File: src/rtl/cpu_ctrl_pkg.sv
// Shared encodings for the CPU run/step controller: FSM states, display modes
// and the hex-digit extraction helper.
package cpu_ctrl_pkg;

  typedef enum logic [1:0] {
    HALT    = 2'd0,
    RUN     = 2'd1,
    STEP    = 2'd2,
    WAIT_IN = 2'd3
  } run_state_e;

  typedef enum logic [1:0] {
    CHK_OUT = 2'd0,
    CHK_IN  = 2'd1,
    CHK_PC  = 2'd2,
    CHK_DBG = 2'd3
  } chk_mode_e;

  localparam int DISP_W = 32;

  function automatic logic [3:0] hex_nibble(input logic [DISP_W-1:0] value, input logic [2:0] idx);
    return value[{idx, 2'b00} +: 4];
  endfunction

endpackage

File: src/rtl/cpu_run_ctrl_if.sv
// Handshake bundle between the CPU core (master) and the run/step controller (slave).
interface cpu_run_ctrl_if #(
  parameter int DATA_W = 32
);
  logic              io_in_req;
  logic              io_out_we;
  logic [DATA_W-1:0] io_out_data;
  logic [DATA_W-1:0] pc;
  logic [DATA_W-1:0] dbg_data;
  logic              cpu_en;
  logic [4:0]        io_in_data;
  logic              io_in_ack;
  logic [4:0]        dbg_addr;

  modport master (
    output io_in_req, io_out_we, io_out_data, pc, dbg_data,
    input  cpu_en, io_in_data, io_in_ack, dbg_addr
  );

  modport slave (
    input  io_in_req, io_out_we, io_out_data, pc, dbg_data,
    output cpu_en, io_in_data, io_in_ack, dbg_addr
  );
endinterface

File: src/rtl/btn_edge_sync.sv
// Two-flop synchronizer for an asynchronous button plus a rising-edge pulse;
// a held button yields one pulse two clocks after the pin rises.
module btn_edge_sync (
  input  logic clk,
  input  logic rst,
  input  logic btn,
  output logic pulse
);
  logic [2:0] hist_r;

  // hist_r[0] is the newest sample; [1] is the synchronized level, [2] its previous value
  always_ff @(posedge clk) begin
    if (rst) begin
      hist_r <= 3'b000;
    end else begin
      hist_r <= {hist_r[1:0], btn};
    end
  end

  assign pulse = hist_r[1] & ~hist_r[2];
endmodule

File: src/rtl/cpu_run_ctrl.sv
// Run/step controller: turns run/step/valid switches into a per-cycle CPU enable,
// stalls on input instructions until valid, and scans a selected value onto 8 hex digits.
module cpu_run_ctrl
  import cpu_ctrl_pkg::*;
#(
  parameter int SCAN_W = 16,
  parameter int DATA_W = 32
) (
  input  logic          clk,
  input  logic          rst,
  input  logic          run,
  input  logic          step,
  input  logic          valid,
  input  logic [4:0]    in,
  cpu_run_ctrl_if.slave core,
  output logic [1:0]    check,
  output logic [4:0]    out0,
  output logic [2:0]    an,
  output logic [3:0]    seg,
  output logic          ready
);
  logic              step_p_s;
  logic              valid_p_s;
  run_state_e        state_r;
  run_state_e        state_s;
  logic              cpu_en_s;
  logic              ack_s;
  chk_mode_e         check_r;
  logic [4:0]        io_in_data_r;
  logic [DATA_W-1:0] out_reg_r;
  logic [4:0]        out0_r;
  logic [4:0]        dbg_addr_r;
  logic [SCAN_W-1:0] scan_r;
  logic              ready_r;
  logic [DISP_W-1:0] disp_s;

  btn_edge_sync u_step_sync (.clk(clk), .rst(rst), .btn(step), .pulse(step_p_s));
  btn_edge_sync u_valid_sync (.clk(clk), .rst(rst), .btn(valid), .pulse(valid_p_s));

  // Next-state logic; run has priority over a simultaneous step pulse in HALT
  always_comb begin
    state_s = state_r;
    case (state_r)
      HALT: begin
        if (run) state_s = RUN;
        else if (step_p_s) state_s = STEP;
        else state_s = HALT;
      end
      RUN: begin
        if (!run) state_s = HALT;
        else if (core.io_in_req) state_s = WAIT_IN;
        else state_s = RUN;
      end
      STEP: begin
        if (core.io_in_req) state_s = WAIT_IN;
        else state_s = HALT;
      end
      WAIT_IN: begin
        if (valid_p_s) state_s = run ? RUN : HALT;
        else state_s = WAIT_IN;
      end
      default: state_s = HALT;
    endcase
  end

  // Commit enable and input acknowledge, suppressed while reset is asserted
  always_comb begin
    cpu_en_s = 1'b0;
    ack_s    = 1'b0;
    if (rst) begin
      cpu_en_s = 1'b0;
      ack_s    = 1'b0;
    end else if (state_r == WAIT_IN) begin
      cpu_en_s = valid_p_s;
      ack_s    = valid_p_s;
    end else if ((state_r == RUN) || (state_r == STEP)) begin
      cpu_en_s = ~core.io_in_req;
      ack_s    = 1'b0;
    end else begin
      cpu_en_s = 1'b0;
      ack_s    = 1'b0;
    end
  end

  // State, display mode, latched I/O values and the digit-scan counter
  always_ff @(posedge clk) begin
    if (rst) begin
      state_r      <= HALT;
      ready_r      <= 1'b0;
      check_r      <= CHK_OUT;
      io_in_data_r <= 5'd0;
      out_reg_r    <= {DATA_W{1'b0}};
      out0_r       <= 5'd0;
      dbg_addr_r   <= 5'd0;
      scan_r       <= {SCAN_W{1'b0}};
    end else begin
      state_r    <= state_s;
      ready_r    <= (state_s == WAIT_IN);
      out0_r     <= in;
      dbg_addr_r <= in;
      scan_r     <= scan_r + SCAN_W'(1);
      if ((state_r == HALT) && valid_p_s) check_r <= chk_mode_e'(check_r + 2'd1);
      if (ack_s) io_in_data_r <= in;
      if (core.io_out_we && cpu_en_s) out_reg_r <= core.io_out_data;
    end
  end

  // Display source selection
  always_comb begin
    disp_s = 32'h0;
    case (check_r)
      CHK_OUT: disp_s = out_reg_r;
      CHK_IN:  disp_s = {{(DISP_W-5){1'b0}}, io_in_data_r};
      CHK_PC:  disp_s = core.pc;
      CHK_DBG: disp_s = core.dbg_data;
      default: disp_s = 32'h0;
    endcase
  end

  assign an              = scan_r[SCAN_W-1 -: 3];
  assign seg             = hex_nibble(disp_s, an);
  assign check           = check_r;
  assign out0            = out0_r;
  assign ready           = ready_r;
  assign core.cpu_en     = cpu_en_s;
  assign core.io_in_ack  = ack_s;
  assign core.io_in_data = io_in_data_r;
  assign core.dbg_addr   = dbg_addr_r;
endmodule
File: src/flat_wrapper.sv
// flat-port wrapper written by rule: the top's interface ports become plain ports
module cpu_run_ctrl_flat import cpu_ctrl_pkg::*;
#(
  parameter int SCAN_W = 16,
  parameter int DATA_W = 32
)
  (clk, rst, run, step, valid, in, check, out0, an, seg, ready, core_io_in_req, core_io_out_we, core_io_out_data, core_pc, core_dbg_data, core_cpu_en, core_io_in_data, core_io_in_ack, core_dbg_addr);
  cpu_run_ctrl_if #(.DATA_W(DATA_W)) core_i ();
  input  logic clk;
  input  logic rst;
  input  logic run;
  input  logic step;
  input  logic valid;
  input  logic [4:0] in;
  output logic [1:0] check;
  output logic [4:0] out0;
  output logic [2:0] an;
  output logic [3:0] seg;
  output logic ready;
  input wire logic [$bits(core_i.io_in_req)-1:0] core_io_in_req;
  input wire logic [$bits(core_i.io_out_we)-1:0] core_io_out_we;
  input wire logic [$bits(core_i.io_out_data)-1:0] core_io_out_data;
  input wire logic [$bits(core_i.pc)-1:0] core_pc;
  input wire logic [$bits(core_i.dbg_data)-1:0] core_dbg_data;
  output wire logic [$bits(core_i.cpu_en)-1:0] core_cpu_en;
  output wire logic [$bits(core_i.io_in_data)-1:0] core_io_in_data;
  output wire logic [$bits(core_i.io_in_ack)-1:0] core_io_in_ack;
  output wire logic [$bits(core_i.dbg_addr)-1:0] core_dbg_addr;
  assign core_i.io_in_req = core_io_in_req;
  assign core_i.io_out_we = core_io_out_we;
  assign core_i.io_out_data = core_io_out_data;
  assign core_i.pc = core_pc;
  assign core_i.dbg_data = core_dbg_data;
  assign core_cpu_en = core_i.cpu_en;
  assign core_io_in_data = core_i.io_in_data;
  assign core_io_in_ack = core_i.io_in_ack;
  assign core_dbg_addr = core_i.dbg_addr;
  cpu_run_ctrl #(.SCAN_W(SCAN_W), .DATA_W(DATA_W)) u_core (.clk(clk), .rst(rst), .run(run), .step(step), .valid(valid), .in(in), .core(core_i), .check(check), .out0(out0), .an(an), .seg(seg), .ready(ready));
endmodule
File: config.mk
export PLATFORM = asap7
export DESIGN_NAME = cpu_run_ctrl_flat
export DESIGN_NICKNAME = d
export VERILOG_FILES = /design/src/rtl/cpu_ctrl_pkg.sv /design/src/rtl/cpu_run_ctrl_if.sv /design/src/rtl/btn_edge_sync.sv /design/src/rtl/cpu_run_ctrl.sv /design/src/flat_wrapper.sv
export SDC_FILE = /design/constraint.sdc
export NUM_CORES = 1
export LEC_CHECK = 0
export ABC_AREA = 1
export BUFFER_PORTS_ARGS = -buffer_cell BUFx2_ASAP7_75t_R
export CAP_MARGIN = 20
export CORE_MARGIN = 2.5
export CORE_UTILIZATION = 42
export CORNER = BC
export CTS_CLUSTER_SIZE = 24
export DETAILED_ROUTE_END_ITERATION = 16
export GPL_ROUTABILITY_DRIVEN = 0
export PLACE_DENSITY = 0.69
export SKIP_CTS_REPAIR_TIMING = 1
export SYNTH_ARGS = -nofsm -noshare
export SYNTH_HDL_FRONTEND = slang
export SYNTH_SLANG_ARGS = --single-unit
File: constraint.sdc
# times in ps, capacitances in fF
create_clock -name clk -period 290 [get_ports clk]
set_clock_uncertainty 20 [all_clocks]
set_input_delay 29 -clock clk [delete_from_list [all_inputs] [get_ports clk]]
set_output_delay 29 -clock clk [all_outputs]
set_load 10 [all_outputs]
==> results of run 1 <==
==> metal layers <==
metal / vias up / routed length, µm / global-route usage [%]
M7: - / 0 / 0
M1: 2172 / - / -
M3: 313 / 812 / 11.97
M2: 2726 / 602 / 13.17
M6: 0 / 0 / 0
M4: 88 / 220 / 4.023
M5: 0 / 146 / 3.478
==> worst reg2reg max path, stage delays in order, from the launching register on <==
cell and delay [ps]:
DFFHQNx1 58, NOR2x2 15, AO21x1 21, NOR2x2 12, NAND2x2 11, BUFx3 39
OAI21x1 27, BUFx2 18, AOI21x1 8
==> cells by family (layout without fill, tap and decap cells) <==
kind of cell    count (synthesis)  in the layout  synth area share [%]
simple gates                  173            174                 28.34
compound gates                153            153                 28.74
buf+inv                       104            382                 10.09
fa+ha+maj                       1              1                0.2127
flops                          69             69                 32.62
==> flip-flops by register name (all words and copies together) (netlist names) <==
signal and cells:
u_core.ready 1, u_core.out0 5, u_core.scan_r 16, u_core.u_step_sync.hist_r 3, u_core.core.io_in_data 5, u_core.out_reg_r 32, u_core.check 2, u_core.u_valid_sync.hist_r 3
u_core.state_r 2
==> cells in the final DEF (no fill, tap or decap), types with 12 or more instances in the layout <==
master / netlist / final
AND3x1: 17 / 17
AO21x1: 16 / 16
AOI21x1: 45 / 45
BUFx2: 19 / 263
BUFx3: 9 / 19
BUFx6f: 4 / 16
DFFHQNx1: 69 / 66
INVx1: 65 / 63
NAND2x1: 53 / 51
NAND3x1: 23 / 23
NOR2x1: 55 / 51
OA21x2: 12 / 12
OAI21x1: 59 / 59
OAI22x1: 16 / 16
==> cell type report <==
type | instances | area, µm² | share of cell area (%)
Sequential cell | 69 | 20.16 | 23.21
Tap cell | 88 | 2.566 | 2.954
Clock buffer | 12 | 1.298 | 1.494
Clock inverter | 3 | 0.2479 | 0.2853
Inverter | 68 | 3.149 | 3.625
Multi-Input combinational cell | 328 | 35.93 | 41.36
Timing Repair Buffer | 299 | 23.52 | 27.07
==> through the flow <==
step | TNS, ps | setup slack (ps) | cells | instance area [µm²]
floorplan | 0 | 44.81 | 500 | 61.69
global placement | 0 | 28.22 | 702 | 72.54
detailed placement | 0 | 23.09 | 702 | 72.54
CTS | -109.6 | -30.84 | 717 | 74.08
global route | -11.88 | -5.719 | 867 | 86.87
finish | 0 | 5.106 | 867 | 86.87
==> how the worst min path moves through the flow <==
stage	depth (start not counted)	endpoint	slack [ps]
floorplan	1	u_core.out0[0]	11
global placement	1	u_core.u_valid_sync.hist_r[1]	13
detailed placement	1	u_core.u_valid_sync.hist_r[1]	14
CTS	2	u_core.u_valid_sync.hist_r[0]	-30
global route	4	u_core.out_reg_r[30]	1
finish	4	u_core.out_reg_r[30]	3
==> power by group through the flow <==
stage	clock [mW]	combinational, mW	sequential (mW)
floorplan	0	0.103	0.392
global placement	0	0.150	0.394
detailed placement	0	0.151	0.394
CTS	0.247	0.151	0.382
global route	0.258	0.212	0.381
finish	0.244	0.204	0.381
==> results.toml, run 1 <==
[yosys]
synth_most_common_cell = "DFFHQNx1"
synth-seq-cells = 69
synthTopCellsByCount = "69 x DFFHQNx1, 65 x INVx1, 59 x OAI21x1"
yosys_warnings = 1
yosysSeqAreaShare_pct = 32.62
syn_inst = 500
yosys.area.top_type_share_pct = 32.62
synth.distinct_cells = 28
async_flop_share_pct = 0
syn_nets = 608
synthTopCellsByArea = "DFFHQNx1 33%, OAI21x1 11%, AOI21x1 8.5%"
syn-cell-area_um2 = 61.69
synth.avg_cell_area_um2 = 0.1234
ys.flop_type = "DFFHQNx1"
synth_top_area_cell = "DFFHQNx1"

[sta]
finalSetupViolCount = 0
hold_viol = 0
fin_crit_ps = 284.9
maxSlewHeadroom_pct = 70.75
tightest_slew_ps = 93.59
hold_slack_ps = 3.335
fin_crit_sh_pct = 98.24
drv_slew = 0
rsz0062_at_grt = "true"
maxClockFrequency_mhz = 3510

[cts]
clock-root-buffer = "BUFx4"
clk_pin_slew_ps = 17
cts-htree-levels = 3
clkLatencyLatePin_ps = 47
cts_made_buffers = 9
cts_tree = "built"
cts_sinks = 69
cts_buffer_depth = 2

[worst_hold_path]
hp-start = "core_io_out_we"
hold_class = "input port to flip-flop"

[critical_path]
path_delay_family = "simple AND/OR/NAND/NOR gates"
critPathLaunch = "u_core.check[1]"
rr_worst_depth = 8
rrSetupSlack_ps = 49
start_kind = "flip-flop"
path_max_fanout = 5
cpPeakStageDelay_ps = 49
cp_cell_sequence = "BUFx6f, NOR2x2, BUFx6f, NAND2x2, NAND3x1, AOI21x1, NAND2x1, NOR2x1, NOR2x1, BUFx6f"
worst_ep_arrival_time_ps = 236
crit_type = "flip-flop to output port"
crit_top_cell = "BUFx6f"
crit_required_ps = 241
cp_num_cells = 10
endpoint = "seg[1]"
regToRegStartpoint = "u_core.state_r[1]"
r2r_end = "u_core.out_reg_r[14]"
critPathSlowestCell = "DFFHQNx2"
critPathBufInv = 3
cp-end-kind = "output port"

[grt]
grt_first_pass_wirelength_um = 2409
overflow = 0
grt_max_degree = 35
grt_pass1_vias = 4442
grt_usage_pct = 6.622

[outcome]
status = "finished clean"

[pwr]
p_int_uw = 583.7
clockPowerShare_pct = 29.4
total_power_uw = 828.3
p_per_area_mw_per_mm2 = 9536
peakVddDrop_mv = 2.964
pwr-share-seq_pct = 46.0
power.share.switching_pct = 29.53
p_comb_share_pct = 24.6
p_leak_nw = 54.48
p_sw_uw = 244.6

[detailed_routing]
dr.pass1.iters = 4
drc = 0
dr_total_vias = 5299
drt_iter0_drc = 51
vias_per_cell = 6.112
wl_um = 1781
wl_per_cell_um = 2.054
ant_nets = 0

[floorplan]
initial_core_util_pct = 43.12
die_x_um = 17.12
die_h_um = 17.12
num_rows = 44
ios = 135
dieArea_um2 = 293.1
fp.coreArea_um2 = 143.1

[placed_design]
io_buffer_count = 134
hpwl_um = 1352

[layout]
area_growth_pct = 40.82
diodes = 0
fill_cells = 769
layout-drive-gt1-share_pct = 46.73
post-route-util_pct = 60.72
nets = 883

[run]
cap_violations = 0
(Power assumes the default switching activity.)
==> inputs of run 2 (changes only) <==
--- a/config.mk
+++ b/config.mk
@@ -11,11 +11,12 @@
 export CORE_MARGIN = 2.5
 export CORE_UTILIZATION = 42
 export CORNER = BC
-export CTS_CLUSTER_SIZE = 24
 export DETAILED_ROUTE_END_ITERATION = 16
 export GPL_ROUTABILITY_DRIVEN = 0
 export PLACE_DENSITY = 0.69
 export SKIP_CTS_REPAIR_TIMING = 1
 export SYNTH_ARGS = -nofsm -noshare
 export SYNTH_HDL_FRONTEND = slang
+export SYNTH_HIERARCHICAL = 1
+export SYNTH_MINIMUM_KEEP_SIZE = 0
 export SYNTH_SLANG_ARGS = --single-unit
==> constraint.sdc (replaced) <==
# times in ps, capacitances in fF
create_clock -name clk -period 295 [get_ports clk]
set_clock_uncertainty 20 [all_clocks]
set_input_delay 29.5 -clock clk [delete_from_list [all_inputs] [get_ports clk]]
set_output_delay 29.5 -clock clk [all_outputs]
set_load 10 [all_outputs]
==> run 2 against run 1 <==
- the run now ends with setup timing unresolved
- cell area decreased by 3.8%
- area after synthesis increased by 2.5%
- routed wire length decreased by 6.0%
- synthesized cell count decreased by 1.2%
- worst setup slack got worse by 12 ps
- sequential power decreased by 2%
- cell count decreased by 6.9%
- utilization decreased by 3.1 points
- clock power increased by 3%
- sequential cell count unchanged
- die area increased by 1.8%
- count of clock-buffer cells in the layout increased by 1
==> results.toml, run 2 <==
[cts]
cts_sinks = 69
cts_tree = "built"
cts_buffer_depth = 2
clkLatencyLatePin_ps = 46
cts_made_buffers = 9
clk_pin_slew_ps = 16
cts-htree-levels = 3
clock-root-buffer = "BUFx4"

[layout]
finalNonFillerCells = 807
nets = 823
layout-drive-gt1-share_pct = 49.24
largest_register_ffs = 32
diodes = 0
fill_cells = 721
biggestRegsByFlops = "u_core/out_reg_r (32), u_core/scan_r (16)"
final_common_cell = "BUFx2"
top_register = "u_core/out_reg_r"
area_growth_pct = 32.12
mostFrequentLayoutCells = "225 x BUFx2, 84 x INVx1, 67 x DFFHQNx1"

[yosys]
async_flop_share_pct = 0
synthTopCellsByCount = "85 x INVx1, 69 x DFFHQNx1, 48 x NOR2x1"
synth.avg_cell_area_um2 = 0.1280
syn_nets = 602
synth.distinct_cells = 35
yosys.area.top_type_share_pct = 31.82
ys.flop_type = "DFFHQNx1"
yosysSeqAreaShare_pct = 31.82
synth-seq-cells = 69
synthTopCellsByArea = "DFFHQNx1 32%, AO31x2 12%, AOI21x1 7.2%"
yosys_warnings = 35
syn-cell-area_um2 = 63.23
synth_most_common_cell = "INVx1"
syn_inst = 494
synth_top_area_cell = "DFFHQNx1"

[floorplan]
num_rows = 44
initial_core_util_pct = 43.61
dieArea_um2 = 298.3
fp.coreArea_um2 = 145.0
die_h_um = 17.27
die_x_um = 17.27
ios = 135

[worst_hold_path]
hold_class = "input port to flip-flop"

[sta]
maxSlewHeadroom_pct = 65.93
hold_viol = 0
finalSetupViolCount = 4
fin_crit_ps = 301.4
worst_slack_ps = -6.421
fin_crit_sh_pct = 102.2
drv_slew = 0
tightest_slew_ps = 109.0
rsz0062_at_grt = "true"
maxClockFrequency_mhz = 3318

[critical_path]
crit_type = "flip-flop to output port"
worst_ep_arrival_time_ps = 252
cp-end-kind = "output port"
start_kind = "flip-flop"
crit_required_ps = 246
path_max_fanout = 7

[pwr]
p_sw_uw = 235.8
p_per_area_mw_per_mm2 = 9792
p_comb_share_pct = 23.5
peakVddDrop_mv = 2.929
clockPowerShare_pct = 30.7
total_power_uw = 818.0
pwr-share-seq_pct = 45.9
p_leak_nw = 50.71
p_int_uw = 582.2
power.share.switching_pct = 28.83

[detailed_routing]
wl_um = 1675
drc = 0
ant_nets = 0
wl_per_cell_um = 2.076
vias_per_cell = 6.284
dr.pass1.iters = 4
dr_total_vias = 5071
drt_iter0_drc = 101

[outcome]
status = "finished, violations left"
violations = "setup timing"

[grt]
m2_usage_pct = 12.39
top_usage_layer = "M2"
grt_usage_pct = 6.433
grt_pass1_vias = 4479
overflow = 0
grt_max_degree = 46
m3_usage_pct = 11.54
use_m4_pct = 3.577
grt_first_pass_wirelength_um = 2382

[placed_design]
io_buffer_count = 134
hpwl_um = 1339
numPlacedInstances = 690

[run]
cap_violations = 0
## run 2: cell count changes in the layout (fill, tap and decap cells not counted), sizes merged, moves of 4 or more
cell / previous run / this run
INV: 71 / 91
NAND3: 23 / 3
AO31: 0 / 32
AOI211: 0 / 4
AOI21: 45 / 39
AOI22: 0 / 13
OAI21: 59 / 24
BUF: 311 / 263
OA21: 12 / 21
OAI22: 16 / 9
AND2: 9 / 15
AO21: 16 / 25
NAND2: 57 / 30
NOR2: 58 / 49
## run 2: path summary, 6_finish.rpt
| kind | start | endpoint | slack [ps] | cells after the start |
|---|---|---|---|---|
| hold / removal | core_io_out_data[19] | u_core/out_reg_r[19] | 0.6 | 5 |
| setup / recovery | u_core/check[0] | seg[0] | -6 | 9 |
| setup reg to reg | u_core/state_r[0] | u_core/out_reg_r[15] | 64 | 8 |
| hold reg to reg | u_core/u_valid_sync/hist_r[0] | u_core/u_valid_sync/hist_r[1] | 13 | 1 |
## run 2: layer usage
metal  vias to the layer above  wire length (µm)
M1                        2065                 -
M2                        2606               591
M3                         279               765
M4                         121               168
M5                           0               150
M6                           0                 0
M7                           -                 0
## run 2: stage by stage
step	TNS (ps)	hold slack, ps	setup slack, ps	utilization [%]	area, µm²
3_5_place_dp	0	13.40	23.84	50.68	73.48
5_1_grt	-55.11	0.1159	-15.31	57.62	83.54
6_report	-20.95	0.5877	-6.421	57.62	83.54
2_1_floorplan	0	4.706	46.67	-	63.23
4_1_cts	-116.8	-30.69	-29.38	51.84	75.16
3_3_place_gp	0	13.06	25.35	50.68	73.48
## run 2: logic make-up (layout without fill, tap and decap cells)
group | Yosys count | in the layout | synth area share (%)
AO/OA/AOI/OAI | 175 | 175 | 38.23
XOR/XNOR | 1 | 1 | 0.2536
AND/OR/NAND/NOR | 120 | 120 | 17.69
flip-flops | 69 | 69 | 31.82
buffers and inverters | 129 | 354 | 12.01
## run 2: area by class of cell
class                   instances  area (µm²)  share of cell area (%)
multi-input cells             296       35.69                   42.72
clock buffers                  13       1.502                   1.798
repair buffers                250       19.44                   23.26
well taps                      88       2.566                   3.072
flip-flops and latches         69       20.15                   24.12
inverters                      89       4.024                   4.817
clock inverters                 2      0.1750                  0.2094
## run 2: critical path, cell delays in order, from the launching register on
cell and delay [ps]:
DFFHQNx2 57, BUFx6f 20, NAND2x2 19, BUFx3 20
OR2x2 14, AND4x1 23, NOR2x1 10, NOR2x1 10
NOR2x1 11, BUFx6f 17
## run 2: power by group through the flow
stage	sequential, mW	combinational (mW)	clock [mW]
detailed placement	0.387	0.155	0
floorplan	0.385	0.111	0
CTS	0.375	0.155	0.254
global placement	0.387	0.154	0
finish	0.375	0.192	0.251
global route	0.375	0.200	0.265
==> inputs of run 3 (changes only) <==
--- a/config.mk
+++ b/config.mk
@@ -8,15 +8,14 @@
 export ABC_AREA = 1
 export BUFFER_PORTS_ARGS = -buffer_cell BUFx2_ASAP7_75t_R
 export CAP_MARGIN = 20
+export CORE_ASPECT_RATIO = 0.5
 export CORE_MARGIN = 2.5
 export CORE_UTILIZATION = 42
 export CORNER = BC
 export DETAILED_ROUTE_END_ITERATION = 16
 export GPL_ROUTABILITY_DRIVEN = 0
-export PLACE_DENSITY = 0.69
+export PLACE_DENSITY = 0.67
 export SKIP_CTS_REPAIR_TIMING = 1
 export SYNTH_ARGS = -nofsm -noshare
 export SYNTH_HDL_FRONTEND = slang
-export SYNTH_HIERARCHICAL = 1
-export SYNTH_MINIMUM_KEEP_SIZE = 0
 export SYNTH_SLANG_ARGS = --single-unit
==> run 3 against run 2 <==
- non-clock buffer count up 41
- utilization rose by 2.3 points
- largest cell class unchanged
- critical path type unchanged
- clock power grew 29%
- critical endpoint unchanged
- the run now ends clean
- sequential cell count unchanged
- routed wire length is 0.36% higher
- fmax up 3.8%
- combinational power barely moved
- sequential share of layout area shrank 0.57 points
- global-route usage fell by 0.18 points
- via count is 2.2% higher
- critical path depth up 1
==> results.toml, run 3 (same netlist as run 1, synthesis figures left out) <==
[detailed_routing]
wl_per_cell_um = 2.016
m2Wirelength_um = 604
drc = 0
drt_iter0_drc = 56
wl_m4_um = 112
dr.pass1.iters = 4
dr_total_vias = 5181
vias_per_cell = 6.212
wl_m3_um = 748
ant_nets = 0
wl_um = 1681

[placed_design]
placed_area_um2 = 71.95
numPlacedInstances = 678
hpwl_um = 1294
io_buffer_count = 134
dpl_worst_slack_ps = 36.62

[layout]
biggestRegsByFlops = "u_core.out_reg_r (32), u_core.scan_r (16)"
diodes = 0
top_register = "u_core.out_reg_r"
post-route-util_pct = 59.90
layout-drive-gt1-share_pct = 45.47
nets = 876
multi_input_area_um2 = 35.66
seq_area_um2 = 20.15
largest_register_ffs = 32
finalNonFillerCells = 834
design_area_um2 = 85.56
area_growth_pct = 38.69
mostFrequentLayoutCells = "260 x BUFx2, 67 x DFFHQNx1, 63 x INVx1"
fill_cells = 740
final_common_cell = "BUFx2"

[critical_path]
start_kind = "flip-flop"
path_max_fanout = 7
crit_required_ps = 246
crit_type = "flip-flop to output port"
r2r_end = "u_core.out_reg_r[17]"
worst_ep_arrival_time_ps = 241
rr_worst_depth = 8
critPathLaunch = "u_core.check[1]"
regToRegStartpoint = "u_core.state_r[1]"
cp-end-kind = "output port"
rrSetupSlack_ps = 56

[pwr]
p_leak_nw = 53.37
p_per_area_mw_per_mm2 = 10420
peakVddDrop_mv = 3.616

[sta]
hold_viol = 0
fin_crit_sh_pct = 98.48
rsz0062_at_grt = "true"
drv_slew = 0
maxClockFrequency_mhz = 3442
maxSlewHeadroom_pct = 72.15
fin_crit_ps = 290.5
tightest_slew_ps = 89.13
worst_slack_ps = 4.477
finalSetupViolCount = 0
tns_ps = 0

[run]
cap_violations = 0

[cts]
clkLatencyLatePin_ps = 49
cts_made_buffers = 9
cts-htree-levels = 3
cts_buffer_depth = 2
cts_sinks = 69
clock-root-buffer = "BUFx4"
cts_tree = "built"
clk_pin_slew_ps = 20

[floorplan]
die_x_um = 22.14
num_rows = 31
initial_core_util_pct = 43.19
ios = 135
dieArea_um2 = 300.4
fp.coreArea_um2 = 142.8
die_h_um = 13.57

[grt]
grt_first_pass_wirelength_um = 2338
grt_usage_pct = 6.250
overflow = 0
grt_max_degree = 26
grt_pass1_vias = 4558

[worst_hold_path]
whs_path_depth = 3
hp-start = "core_io_out_we"
holdPathEnd = "u_core.out_reg_r[28]"
hold_class = "input port to flip-flop"

[outcome]
status = "finished clean"
[run 3: changes by cell type in the layout (fill, tap and decap cells not counted), sizes merged, moves of 18 or more]
cell,delta
BUF,+39
NAND3,+20
AO31,-32
OAI21,+35
INV,-18
NAND2,+27
[run 3: power breakdown]
group          switching [mW]  total, mW  internal [mW]  leakage, nW
combinational          0.0991      0.194         0.0944         40.0
clock                   0.150      0.324          0.174         1.94
sequential            0.00988      0.374          0.364         11.4
total                   0.259      0.891          0.633         53.4
[run 3: cell type report]
class / count / share of cell area, %
Clock buffer: 11 / 2.096
Clock inverter: 4 / 0.4942
Multi-Input combinational cell: 328 / 41.68
Timing Repair inverter: 1 / 0.06817
Timing Repair Buffer: 291 / 26.38
Inverter: 68 / 3.613
Tap cell: 62 / 2.113
Sequential cell: 69 / 23.55
[run 3: worst max-delay path by stage]
stage	to	slack, ps	depth (start not counted)
after floorplan	seg[1]	49	7
after global placement	seg[2]	39	8
after detailed placement	seg[2]	37	8
after CTS	seg[2]	-18	8
after global routing	seg[2]	-4	10
final	seg[0]	4	10
[run 3: metal layers]
metal	vias to the layer above	global-route usage [%]	share of wire (%)
M7	-	0	0
M6	0	0	0
M5	4	5.262	13
M4	130	2.167	6.7
M3	255	11.21	44
M2	2634	12.38	36
M1	2158	-	-
[run 3: per-stage QoR]
stage | total power, mW | hold WS, ps
floorplan | 0.4864 | 11.65
global placement | 0.5350 | 13.01
detailed placement | 0.5352 | 13.16
CTS | 0.8487 | -30.77
global route | 0.9136 | 1.616
finish | 0.8914 | 1.462
[run 3: critical path, stage by stage, from the launching register on]
cell and delay [ps]:
DFFHQNx2 60, BUFx6f 21, INVx5 7, BUFx4f 18
NAND3x1 9, NAND3x1 14, AOI21x1 9, NAND2x1 12
NOR2x1 10, NOR2x1 11, BUFx6f 16
